`src/rtl/wb_stage.sv`:
```
// Writeback stage: holds one instruction from MEM, aligns and extends load data,
// and drives the regfile write port, the ID bypass tuple and the debug trace.
module wb_stage #(
  parameter int unsigned           PC_W     = 32,
  parameter logic [PC_W-1:0]       RESET_PC = '0
) (
  input  logic            clk,
  input  logic            resetn,
  input  logic            ms_to_ws_valid,
  output logic            ws_allowin,
  input  logic [PC_W-1:0] ms_pc,
  input  logic            ms_gr_we,
  input  logic [4:0]      ms_dest,
  input  logic [31:0]     ms_result,
  input  logic [2:0]      ms_load_op,
  input  logic [1:0]      ms_addr_low,
  input  logic [31:0]     ms_mem_rdata,
  input  logic            ws_stall,
  input  logic            ws_flush,
  output logic [3:0]      rf_we,
  output logic [4:0]      rf_waddr,
  output logic [31:0]     rf_wdata,
  output logic            ws_fwd_valid,
  output logic [4:0]      ws_fwd_dest,
  output logic [31:0]     ws_fwd_data,
  output logic [PC_W-1:0] debug_wb_pc,
  output logic [3:0]      debug_wb_rf_wen,
  output logic [4:0]      debug_wb_rf_wnum,
  output logic [31:0]     debug_wb_rf_wdata
);

  typedef enum logic [2:0] {
    LD_NONE = 3'd0,
    LD_B    = 3'd1,
    LD_BU   = 3'd2,
    LD_H    = 3'd3,
    LD_HU   = 3'd4,
    LD_W    = 3'd5,
    LD_WL   = 3'd6,
    LD_WR   = 3'd7
  } load_op_e;

  logic            ws_valid;
  logic [PC_W-1:0] ws_pc;
  logic            ws_gr_we;
  logic [4:0]      ws_dest;
  logic [31:0]     ws_result;
  load_op_e        ws_load_op;
  logic [1:0]      ws_addr_low;
  logic [31:0]     ws_mem_rdata;

  logic            ws_ready_go;
  logic            gpr_write;
  logic [7:0]      ld_byte;
  logic [15:0]     ld_half;
  logic [3:0]      lane_mask;
  logic [31:0]     lane_data;

  assign ws_ready_go = ~ws_stall;
  assign ws_allowin  = ~ws_valid | ws_ready_go;

  // Flush beats a simultaneous capture for the valid bit only; the data
  // registers are allowed to load because nothing reads them while invalid.
  always_ff @(posedge clk or negedge resetn) begin
    if (!resetn) begin
      ws_valid <= 1'b0;
    end else if (ws_flush) begin
      ws_valid <= 1'b0;
    end else if (ws_allowin) begin
      ws_valid <= ms_to_ws_valid;
    end
  end

  always_ff @(posedge clk or negedge resetn) begin
    if (!resetn) begin
      ws_pc        <= RESET_PC;
      ws_gr_we     <= 1'b0;
      ws_dest      <= '0;
      ws_result    <= '0;
      ws_load_op   <= LD_NONE;
      ws_addr_low  <= '0;
      ws_mem_rdata <= '0;
    end else if (ws_allowin && ms_to_ws_valid) begin
      ws_pc        <= ms_pc;
      ws_gr_we     <= ms_gr_we;
      ws_dest      <= ms_dest;
      ws_result    <= ms_result;
      ws_load_op   <= load_op_e'(ms_load_op);
      ws_addr_low  <= ms_addr_low;
      ws_mem_rdata <= ms_mem_rdata;
    end
  end

  assign ld_byte = ws_mem_rdata[{ws_addr_low, 3'b000} +: 8];
  assign ld_half = ws_mem_rdata[{ws_addr_low[1], 4'b0000} +: 16];

  // LWL/LWR: shift amount 3-b equals ~b on two bits.
  always_comb begin
    lane_mask = 4'b1111;
    lane_data = ws_result;
    unique case (ws_load_op)
      LD_NONE: lane_data = ws_result;
      LD_B:    lane_data = {{24{ld_byte[7]}}, ld_byte};
      LD_BU:   lane_data = {24'd0, ld_byte};
      LD_H:    lane_data = {{16{ld_half[15]}}, ld_half};
      LD_HU:   lane_data = {16'd0, ld_half};
      LD_W:    lane_data = ws_mem_rdata;
      LD_WL: begin
        lane_data = ws_mem_rdata << {~ws_addr_low, 3'b000};
        lane_mask = 4'b1111 << ~ws_addr_low;
      end
      LD_WR: begin
        lane_data = ws_mem_rdata >> {ws_addr_low, 3'b000};
        lane_mask = 4'b1111 >> ws_addr_low;
      end
    endcase
  end

  assign gpr_write = ws_valid & ws_gr_we & (ws_dest != 5'd0);

  assign rf_we    = (gpr_write & ws_ready_go) ? lane_mask : '0;
  assign rf_waddr = ws_dest;
  assign rf_wdata = lane_data;

  assign ws_fwd_valid = gpr_write;
  assign ws_fwd_dest  = gpr_write ? ws_dest : '0;
  assign ws_fwd_data  = lane_data;

  assign debug_wb_pc       = ws_pc;
  assign debug_wb_rf_wen   = rf_we;
  assign debug_wb_rf_wnum  = rf_waddr;
  assign debug_wb_rf_wdata = rf_wdata;

endmodule
```
`config.mk`:
```
export PLATFORM = ihp-sg13g2
export DESIGN_NAME = wb_stage
export DESIGN_NICKNAME = d
export VERILOG_FILES = /design/src/rtl/wb_stage.sv
export SDC_FILE = /design/constraint.sdc
export NUM_CORES = 1
export LEC_CHECK = 0
export BUFFER_PORTS_ARGS = -buffer_cell sg13g2_buf_2
export CELL_PAD_IN_SITES_DETAIL_PLACEMENT = 0
export CELL_PAD_IN_SITES_GLOBAL_PLACEMENT = 1
export CORE_AREA = 25 25 184 203
export CTS_CLUSTER_SIZE = 4
export DETAILED_ROUTE_END_ITERATION = 12
export DIE_AREA = 0 0 209 228
export GPL_TIMING_DRIVEN = 0
export PLACE_DENSITY_LB_ADDON = 0.1
export SYNTH_ARGS = -nofsm -noshare
export SYNTH_HDL_FRONTEND = slang
export SYNTH_SLANG_ARGS = --single-unit
```
`constraint.sdc`:
```
create_clock -name clk -period 2.7 [get_ports clk]
set_input_delay 0.27 -clock clk [delete_from_list [all_inputs] [get_ports clk]]
set_output_delay 0.27 -clock clk [all_outputs]
set_load 0.05 [all_outputs]
```
==> impl_metrics.yaml, run 1 <==
setup_path:
  worstPathRequired_ns: 2.43
  max_stage_delay_ns: 0.25
  setup.reg_to_reg.worst_slack_ns: 1.07
  worstReg2RegEnd: "ws_load_op[1]"
  regToRegStartpoint: "ws_valid"
  critPathArrivalTime_ns: 2.21
  setup.worst_path.class: "reg -> out"
  crit_top_cell: "sg13g2_buf_1"
  cp-end-kind: "output port"
  worst_path_max_delay_cell: "sg13g2_nand3_1"
  critical_path.startpoint_type: "flop"
  cp_cell_sequence: "buf_8, buf_1, mux2_1, nand2_1, o21ai_1, o21ai_1, buf_4, buf_8, buf_1, nand3_1, buf_1, buf_2"
  crit_path_max_fanout: 8
  reg2reg_depth: 8
sta:
  grt_setup_unrepaired: "no"
  setup_slack_after_layout_ns: 0.2226
  layout_worst_path_cycle_share: 0.9175
  final_hold_viol_count: 0
  setup_violations: 0
  tns_ns: 0
  maxClockFrequency_mhz: 403.7
  final-max-slew-violation-count: 0
  worst_slew_margin_relative_to_its_limit: 0.8643
  finalClockSkew_ns: 0.008185
  worst_margin_pin_slew_ns: 0.3403
  final_critical_path_time_including_i_o_delays_and_setup_ns: 2.477
  drv_fanout: 1
place:
  dp_slack_ns: 0.5653
  port_buffers: 264
  dp_hpwl_um: 28930
  globalplace.congestion: 0.5954
synth:
  mapped_cells: 600
  yosysUniqueCellTypes: 27
  ys_ff_latch: 108
  synth.avg_cell_area_um2: 18.26
  syn_nets: 712
  post_synth_instance_area_um2: 10960
  yosysWarningCount: 1
  predominant_post_synthesis_flop_cell: "sg13g2_dfrbpq_1"
  area_leader_netlist: "sg13g2_dfrbpq_1"
  ys_seq_area_frac: 0.4830
  synth_top_cells_by_area: "sg13g2_dfrbpq_1 48%, sg13g2_mux2_1 23%, sg13g2_buf_1 5.6%, sg13g2_a22oi_1 4.4%, sg13g2_nand2_1 3.8%"
  synth.top_cell.area_share: 0.4830
clock_network:
  post_cts.resized_instances: 0
  clock-sinks: 108
  postCtsHoldBufs: 0
  tritoncts: "built"
  h_tree_lvls: 4
  path_clk_slew_ns: 0.03
  post_cts_setup_buffer_count: 0
  worstSkewPairLatency_ns: 0.30
  clock_tree.buffer_depth: 2
  clock_tree.root_cell: "sg13g2_buf_8"
  tritoncts.num_buffers: 17
die:
  nWellTaps: 0
  die_width_um: 209
  initial_standard_cell_utilization_of_the_core: 0.3978
  boundaryPins: 265
  placement_rows: 46
  die_area_um2: 47650
  design.core.area_um2: 27540
  die_h_um: 228
finish:
  final_core_util: 0.5269
  finalNetCount: 1049
  antennaDiodeCount: 0
  layout_area_growth_over_synthesis_pct: 32.48
  drive_gt1_frac: 0.3344
hold_path:
  hold_path_end: "ws_valid"
  holdCritPathClass: "in -> reg"
  min_path_cells: 2
  holdCritStartpoint: "ws_flush"
grt:
  grt_max_degree: 17
  grt_pass1_wl_um: 47810
  number_of_global_route_vias_before_repair: 5948
  grt.total_usage: 0.09229
  antenna_found_initial: 0
  grt_overflow: 0
detailed_routing:
  drtIter0Drc: 358
  routed-via-count: 5588
  drcViolationCount: 0
  postRouteAntennaNets: 0
  detail_route.vias_per_cell: 5.951
  route.final.wire_length_um: 33840
  drt-wirelength-per-cell_um: 36.04
  first_pass_iters: 5
power:
  p_leak_uw: 0.9128
  p_per_area_nw_per_um2: 411.5
  ir_worst_vdd_uv: 9292
outcome:
  result_of_the_run: "finished, violations left"
  failed_checks: "fanout limit"
job:
  max_cap_check_violation_count: 0
## cell type report
cell class / instances / area, µm²
Clock inverter: 4 / 21.77
Timing Repair Buffer: 318 / 2787
Clock buffer: 17 / 749.3
Buffer: 113 / 948.9
Fill cell: 1586 / 13030
Multi-Input combinational cell: 374 / 4688
Sequential cell: 108 / 5291
Inverter: 5 / 27.22
## worst max-delay path by stage
stage / endpoint / startpoint
after global routing: ws_fwd_data[28] / ws_addr_low[0]
after global placement: ws_load_op[0] / resetn
after CTS: ws_fwd_data[28] / ws_addr_low[0]
after floorplan: rf_wdata[12] / ws_load_op[0]
final: rf_wdata[28] / ws_addr_low[0]
after detailed placement: ws_fwd_data[28] / ws_addr_low[0]
## synthesized netlist by cell type, types with 2 or more instances
cell type and number:
sg13g2_o21ai_1 14, sg13g2_nand3_1 22, sg13g2_buf_4 6, sg13g2_inv_1 5, sg13g2_a21o_1 6, sg13g2_a22oi_1 44
sg13g2_nor2_2 2, sg13g2_nand3b_1 3, sg13g2_and2_1 11, sg13g2_nor2b_1 3, sg13g2_nand2b_1 16, sg13g2_buf_1 84
sg13g2_buf_8 3, sg13g2_buf_2 20, sg13g2_a21oi_1 21, sg13g2_dfrbpq_1 108, sg13g2_or2_1 2, sg13g2_nor3_1 2
sg13g2_nor2_1 16, sg13g2_mux2_1 138, sg13g2_nand2_1 58, sg13g2_a221oi_1 5, sg13g2_nand4_1 7
## report_power, final
group          internal (µW)  total (µW)  switching (µW)
clock                    891        1360             468
combinational            712        2140            1430
sequential              2360        2470             111
## worst max-delay path, delay by kind of cell (launching register included)
kind                   cells  cell delay [ns]
AOI/OAI and AO/OA          2             0.26
DFF                        1             0.19
muxes                      1             0.22
buffers and inverters      7             0.95
and+or+nand+nor            2             0.30
## placed cells by master (no fill, tap or decap)
master | Yosys | final
sg13g2_a221oi_1 | 5 | 5
sg13g2_a21o_1 | 6 | 6
sg13g2_nand2_1 | 58 | 58
sg13g2_nor3_2 | 1 | 1
sg13g2_buf_16 | 0 | 16
sg13g2_or4_1 | 1 | 1
sg13g2_nand3_1 | 22 | 22
sg13g2_a21oi_2 | 1 | 1
sg13g2_a22oi_1 | 44 | 44
sg13g2_nor2b_1 | 3 | 3
sg13g2_nor3_1 | 2 | 2
sg13g2_inv_1 | 5 | 9
sg13g2_mux2_1 | 138 | 138
sg13g2_buf_8 | 3 | 4
sg13g2_or2_1 | 2 | 2
sg13g2_nor2_2 | 2 | 2
sg13g2_a21oi_1 | 21 | 21
sg13g2_and2_1 | 11 | 11
sg13g2_buf_2 | 20 | 284
sg13g2_buf_4 | 6 | 6
sg13g2_and3_1 | 1 | 1
sg13g2_buf_1 | 84 | 138
sg13g2_nand4_1 | 7 | 7
sg13g2_o21ai_1 | 14 | 14
sg13g2_nand3b_1 | 3 | 3
sg13g2_dfrbpq_1 | 108 | 108
sg13g2_nand2b_1 | 16 | 16
sg13g2_nor2_1 | 16 | 16
## state kept, by name, indices dropped and copies added (netlist names)
signal and flops:
debug_wb_pc 32, ws_load_op 3, debug_wb_rf_wnum 5, ws_result 32, ws_addr_low 2, ws_mem_rdata 32, ws_gr_we 1, ws_valid 1
## through the flow
step,area (µm²),power (µW),std cells,hold slack (ns)
2_1_floorplan,10960,3919,600,0.2979
3_3_place_gp,13350,4590,864,0.3077
3_5_place_dp,13740,4638,918,0.3098
4_1_cts,14510,6014,939,0.05555
5_1_grt,14510,6191,939,0.06541
6_report,14510,5972,939,0.08201
## routing by layer
layer	global-route usage	wire length [µm]	part of all wire	vias to the layer above
Metal1	-	-	-	2817
Metal2	0.2162	16550	0.49	2637
Metal3	0.1584	16380	0.48	132
Metal4	0.0008303	910	0.027	2
Metal5	0	2	0.000059	-
## cell families (layout without fill, tap and decap cells)
group | after synthesis | after routing | synth area share
simple gates | 145 | 145 | 0.1118
mux | 138 | 138 | 0.2286
buf+inv | 118 | 457 | 0.08912
flops | 108 | 108 | 0.4830
compound gates | 91 | 91 | 0.08747
(Power assumes the default switching activity.)
==> run 2: changes to the inputs <==
--- a/config.mk
+++ b/config.mk
@@ -6,7 +6,7 @@
 export NUM_CORES = 1
 export LEC_CHECK = 0
 export BUFFER_PORTS_ARGS = -buffer_cell sg13g2_buf_2
-export CELL_PAD_IN_SITES_DETAIL_PLACEMENT = 0
+export CELL_PAD_IN_SITES_DETAIL_PLACEMENT = 1
 export CELL_PAD_IN_SITES_GLOBAL_PLACEMENT = 1
 export CORE_AREA = 25 25 184 203
 export CTS_CLUSTER_SIZE = 4
==> run 2 against run 1 <==
  * The flow still finishes with violations (fanout limit)
  * First-iteration DRC count decreased by 19%
  * Setup slack got worse by 0.027 ns
  * Wire length increased by 5.9%
  * Combinational power about the same
  * Highest routed layer unchanged
  * Clock-buffer cell count unchanged
  * Register-to-register slack improved by 0.03 ns
  * Critical path depth unchanged
  * Core utilization unchanged
  * Sequential power about the same
  * Via count increased by 1.4%
  * Critical endpoint is now ws_fwd_data[28]
  * Clock skew decreased by 0.0047 ns
==> impl_metrics.yaml, run 2 (synthesized netlist as in run 1, its figures left out) <==
outcome:
  result_of_the_run: "finished, violations left"
  failed_checks: "fanout limit"
die:
  die_width_um: 209
  die_h_um: 228
  nWellTaps: 0
  placement_rows: 46
  boundaryPins: 265
  design.core.area_um2: 27540
  die_area_um2: 47650
  initial_standard_cell_utilization_of_the_core: 0.3978
clock_network:
  post_cts_setup_buffer_count: 0
  clock_tree.buffer_depth: 2
  path_clk_slew_ns: 0.03
  worstSkewPairLatency_ns: 0.30
  post_cts.resized_instances: 0
  tritoncts: "built"
  postCtsHoldBufs: 0
  clock_tree.root_cell: "sg13g2_buf_8"
  tritoncts.num_buffers: 17
  h_tree_lvls: 4
  clock-sinks: 108
setup_path:
  setup.reg_to_reg.worst_slack_ns: 1.10
  critical_path.endpoint: "ws_fwd_data[28]"
  worstPathRequired_ns: 2.43
  worst_setup_path_startpoint: "ws_addr_low[0]"
  worstReg2RegEnd: "ws_mem_rdata[29]"
  regToRegStartpoint: "ws_valid"
  crit_path_max_fanout: 8
  critPathArrivalTime_ns: 2.23
  setup.worst_path.class: "reg -> out"
  reg2reg_depth: 8
  cp-end-kind: "output port"
  critical_path.startpoint_type: "flop"
sta:
  grt_setup_unrepaired: "no"
  final_critical_path_time_including_i_o_delays_and_setup_ns: 2.505
  finalClockSkew_ns: 0.003444
  layout_worst_path_cycle_share: 0.9276
  maxClockFrequency_mhz: 399.3
  setup_slack_after_layout_ns: 0.1954
  worst_margin_pin_slew_ns: 0.3588
  setup_violations: 0
  final_hold_viol_count: 0
  worst_slew_margin_relative_to_its_limit: 0.8569
  drv_fanout: 1
  tns_ns: 0
  final-max-slew-violation-count: 0
finish:
  finalNetCount: 1049
  antennaDiodeCount: 0
  most_common_cell_after_layout_fill_and_taps_aside: "sg13g2_buf_2"
  drive_gt1_frac: 0.3344
  layout_common_cells: "284 x sg13g2_buf_2, 138 x sg13g2_mux2_1, 138 x sg13g2_buf_1"
  final_cells: 939
  layout_area_growth_over_synthesis_pct: 32.48
  final_core_util: 0.5269
power:
  internal-power_uw: 3965
  share_clk_of_total_power: 0.225
  p_leak_uw: 0.8278
  power_total_uw: 5986
  ir_worst_vdd_uv: 5846
  power.switching_fraction: 0.3376
  power.share.sequential: 0.413
  combinationalPowerShare: 0.361
  p_per_area_nw_per_um2: 412.5
  total_switching_power_uw: 2021
detailed_routing:
  routed-via-count: 5668
  postRouteAntennaNets: 0
  detail_route.vias_per_cell: 6.036
  first_pass_iters: 4
  drtIter0Drc: 289
  drcViolationCount: 0
  route.final.wire_length_um: 35840
  drt-wirelength-per-cell_um: 38.17
place:
  dp_hpwl_um: 30810
  port_buffers: 264
  globalplace.congestion: 0.5954
  dp.cells: 918
  dp_slack_ns: 0.5163
grt:
  grt_pass1_wl_um: 51100
  grt_max_degree: 17
  number_of_global_route_vias_before_repair: 6162
  antenna_found_initial: 0
  grt_overflow: 0
  grt.total_usage: 0.09868
hold_path:
  holdCritPathClass: "in -> reg"
  holdCritStartpoint: "ws_flush"
job:
  max_cap_check_violation_count: 0
## run 2: cell counts in the layout (fill, tap and decap cells not counted)
Identical to the previous run, type by type.
## run 2: layer usage
| layer | track usage | up-vias | wire length, µm |
|---|---|---|---|
| Metal1 | - | 2817 | - |
| Metal2 | 0.2413 | 2694 | 18060 |
| Metal3 | 0.1617 | 152 | 16560 |
| Metal4 | 0.0006458 | 5 | 1162 |
| Metal5 | 0 | - | 58 |
## run 2: worst min path at each step
stage / end / depth (start not counted) / slack, ns
6_report: ws_valid / 2 / 0.08
5_1_grt: ws_valid / 2 / 0.06
4_1_cts: ws_valid / 2 / 0.06
2_1_floorplan: ws_gr_we / 1 / 0.30
3_3_place_gp: debug_wb_pc[24] / 1 / 0.31
3_5_place_dp: ws_result[4] / 1 / 0.31
## run 2: area by class of cell
class                           instances  area [µm²]
Clock inverter                          4       21.77
Clock buffer                           17       749.3
Sequential cell                       108        5291
Timing Repair Buffer                  318        2787
Fill cell                            1875       13030
Buffer                                113       948.9
Inverter                                5       27.22
Multi-Input combinational cell        374        4688
## run 2: worst max-delay path, cell delays in order, from the launching register on
cell and delay [ns]:
sg13g2_dfrbpq_1 0.19, sg13g2_buf_8 0.07, sg13g2_buf_1 0.17, sg13g2_mux2_1 0.22, sg13g2_nand2_1 0.05, sg13g2_o21ai_1 0.13, sg13g2_o21ai_1 0.14, sg13g2_buf_4 0.16
sg13g2_buf_8 0.08, sg13g2_buf_1 0.19, sg13g2_nand3_1 0.27, sg13g2_buf_1 0.12, sg13g2_buf_2 0.14
## run 2: power groups by stage
stage	clock (µW)	combinational [µW]	sequential, µW
global placement	0	2100	2490
finish	1350	2160	2470
floorplan	0	1360	2550
detailed placement	0	2180	2490
CTS	1370	2180	2480
global route	1420	2290	2490
## run 2: per-stage QoR
step / hold slack, ns / cell area (µm²)
after floorplan: 0.2979 / 10960
after global placement: 0.3077 / 13350
after detailed placement: 0.3112 / 13740
after CTS: 0.06077 / 14510
after global routing: 0.06101 / 14510
final: 0.08052 / 14510
==> run 3: changes to the inputs <==
--- a/config.mk
+++ b/config.mk
@@ -5,13 +5,14 @@
 export SDC_FILE = /design/constraint.sdc
 export NUM_CORES = 1
 export LEC_CHECK = 0
+export ABC_AREA = 1
 export BUFFER_PORTS_ARGS = -buffer_cell sg13g2_buf_2
 export CELL_PAD_IN_SITES_DETAIL_PLACEMENT = 1
 export CELL_PAD_IN_SITES_GLOBAL_PLACEMENT = 1
-export CORE_AREA = 25 25 184 203
+export CORE_AREA = 25 25 191 210
 export CTS_CLUSTER_SIZE = 4
 export DETAILED_ROUTE_END_ITERATION = 12
-export DIE_AREA = 0 0 209 228
+export DIE_AREA = 0 0 216 235
 export GPL_TIMING_DRIVEN = 0
 export PLACE_DENSITY_LB_ADDON = 0.1
 export SYNTH_ARGS = -nofsm -noshare
==> run 3 against run 2 <==
  * The flow still finishes with violations (fanout limit)
  * Total power is 0.57% lower
  * Wire length is 14% higher
  * Final cell count grew 22%
  * First-iteration DRC count rose by 9.7%
  * Via count increased by 14%
  * Clock-buffer cell count unchanged
  * Fmax increased by 4.3%
  * Synthesized area grew 8.7%
  * Global-route usage increased by 0.76 points
  * Clock power hardly changed
  * Sequential cell count unchanged
  * Die area increased by 6.5%
  * Critical path type unchanged
  * Critical endpoint is now rf_wdata[7]
  * Largest power group unchanged
  * Highest routed layer is now Metal4
==> impl_metrics.yaml, run 3 <==
clock_network:
  worstSkewPairLatency_ns: 0.31
  tritoncts.num_buffers: 17
  clock_tree.root_cell: "sg13g2_buf_8"
  post_cts_setup_buffer_count: 0
  clock_tree.buffer_depth: 2
  h_tree_lvls: 4
  clock-sinks: 108
  path_clk_slew_ns: 0.03
  tritoncts: "built"
  post_cts.resized_instances: 0
  postCtsHoldBufs: 0
outcome:
  failed_checks: "fanout limit"
  result_of_the_run: "finished, violations left"
grt:
  antenna_found_initial: 0
  number_of_global_route_vias_before_repair: 7086
  grt_pass1_wl_um: 58110
  grt_max_degree: 17
  grt.total_usage: 0.1063
  grt_overflow: 0
synth:
  predominant_post_synthesis_flop_cell: "sg13g2_dfrbpq_1"
  synth.top_cell.area_share: 0.4445
  synth_top_cells_by_area: "sg13g2_dfrbpq_1 44%, sg13g2_mux2_1 13%, sg13g2_nand2_1 12%, sg13g2_a21oi_1 5.1%, sg13g2_nor2_1 4.7%"
  mapped_cells: 802
  post_synth_and_or_nand_nor_area_fraction: 0.2433
  fraction_of_the_mapped_netlist_area_in_compound_gates: 0.07025
  ys_ff_latch: 108
  netlist_top_cells_count: "195 x sg13g2_nand2_1, 108 x sg13g2_dfrbpq_1, 83 x sg13g2_mux2_1, 77 x sg13g2_nor2_1, 75 x sg13g2_buf_1"
  synth.avg_cell_area_um2: 14.84
  post_synth_xor_area_fraction: 0
  area_leader_netlist: "sg13g2_dfrbpq_1"
  ys_seq_area_frac: 0.4445
  syn_nets: 914
  synth.area.mux_share: 0.1265
  synth_most_common_cell: "sg13g2_nand2_1"
  synth_comb_area_leader: "simple AND/OR/NAND/NOR gates"
  yosysWarningCount: 1
  post_synth_instance_area_um2: 11900
  yosysUniqueCellTypes: 29
hold_path:
  holdCritPathClass: "in -> reg"
  holdCritStartpoint: "ws_flush"
sta:
  final_hold_viol_count: 0
  finalClockSkew_ns: 0.01080
  worst_margin_pin_slew_ns: 0.3846
  final_critical_path_time_including_i_o_delays_and_setup_ns: 2.401
  final-max-slew-violation-count: 0
  grt_setup_unrepaired: "no"
  tns_ns: 0
  maxClockFrequency_mhz: 416.5
  setup_slack_after_layout_ns: 0.2991
  setup_violations: 0
  drv_fanout: 1
  worst_slew_margin_relative_to_its_limit: 0.8466
  layout_worst_path_cycle_share: 0.8892
power:
  p_per_area_nw_per_um2: 384.6
  p_leak_uw: 0.8994
  ir_worst_vdd_uv: 7173
place:
  dp_slack_ns: 0.5991
  globalplace.congestion: 0.6126
  dp_hpwl_um: 34290
  port_buffers: 264
  dp.cells: 1122
job:
  max_cap_check_violation_count: 0
setup_path:
  worst_path_max_delay_cell: "sg13g2_nand2_2"
  setup.worst_path.class: "reg -> out"
  worst_path_dominant_cell_family: "buffers and inverters"
  crit_path_max_fanout: 8
  regToRegStartpoint: "ws_valid"
  crit_top_cell: "sg13g2_buf_1"
  critPathArrivalTime_ns: 2.13
  critPathBufInv: 8
  worstPathRequired_ns: 2.43
  worst_setup_path_startpoint: "ws_load_op[1]"
  critical_path.startpoint_type: "flop"
  max_stage_delay_ns: 0.27
  cp-end-kind: "output port"
  cp_cell_sequence: "buf_8, buf_1, inv_1, nand3_1, buf_2, buf_8, buf_1, nand2_2, nand2_1, nand3_1, buf_1, buf_2"
finish:
  most_common_cell_after_layout_fill_and_taps_aside: "sg13g2_buf_2"
  layout_area_growth_over_synthesis_pct: 30.01
  finalNetCount: 1253
  final_core_util: 0.5166
  drive_gt1_frac: 0.3080
  antennaDiodeCount: 0
  layout_common_cells: "288 x sg13g2_buf_2, 195 x sg13g2_nand2_1, 131 x sg13g2_buf_1"
  final_cells: 1143
  nFillCells: 2172
die:
  die_width_um: 216
  placement_rows: 48
  die_area_um2: 50760
  nWellTaps: 0
  initial_standard_cell_utilization_of_the_core: 0.3973
  design.core.area_um2: 29960
  die_h_um: 235
  boundaryPins: 265
detailed_routing:
  drcViolationCount: 0
  drtIter0Drc: 317
  routed-via-count: 6439
  postRouteAntennaNets: 0
  first_pass_iters: 4
  detail_route.vias_per_cell: 5.633
  drt-wirelength-per-cell_um: 35.75
  route.final.wire_length_um: 40860
==> run 3: layout make-up <==
cell class	count	area, µm²	area share
clock buffer	17	749.3	0.04842
sequential	108	5291	0.3419
timing repair buffer	320	2801	0.1810
buffer	117	1136	0.07339
inverter	36	239.5	0.01547
clock inverter	4	21.77	0.001407
multi-input combinational	541	5238	0.3385
==> run 3: cells by family after synthesis <==
kind of cell    count (synthesis)
buf+inv                       153
compound gates                 91
flops                         108
simple gates                  367
mux                            83
==> run 3: per-stage QoR <==
| stage | power [µW] | hold slack, ns | instance area (µm²) |
|---|---|---|---|
| floorplan | 3874 | 0.2919 | 11900 |
| global placement | 4554 | 0.3081 | 14300 |
| detailed placement | 4615 | 0.3110 | 14710 |
| CTS | 5989 | 0.05470 | 15480 |
| global route | 6183 | 0.05607 | 15480 |
| finish | 5952 | 0.07630 | 15480 |
==> run 3: worst register-to-register path, stage by stage, from the launching register on <==
cell and delay (ns):
sg13g2_dfrbpq_1 0.18, sg13g2_nand2_1 0.09, sg13g2_nand2_1 0.05, sg13g2_buf_2 0.10, sg13g2_buf_8 0.09, sg13g2_buf_1 0.22, sg13g2_buf_2 0.19, sg13g2_buf_1 0.26
sg13g2_nor2_1 0.10, sg13g2_a21oi_1 0.09
==> run 3: routing by layer <==
metal / track usage / share of wire / wire length, µm
Metal4: 0.004525 / 0.038 / 1560
Metal3: 0.1856 / 0.49 / 20130
Metal5: 0 / 0 / 0
Metal2: 0.2414 / 0.47 / 19180
==> run 3: worst paths after layout <==
check	slack, ns	cells past startpoint	to
max	0.30	12	rf_wdata[7]
min	0.08	2	ws_valid
max reg2reg	1.19	9	ws_mem_rdata[13]
min reg2reg	0.32	1	ws_result[26]
max in group asynchronous	1.65	5	debug_wb_pc[12]
min in group asynchronous	0.49	3	ws_result[1]
==> run 3: power breakdown <==
group	internal, µW	switching [µW]
sequential	2350	98.0
combinational	667	1480
clock	892	470
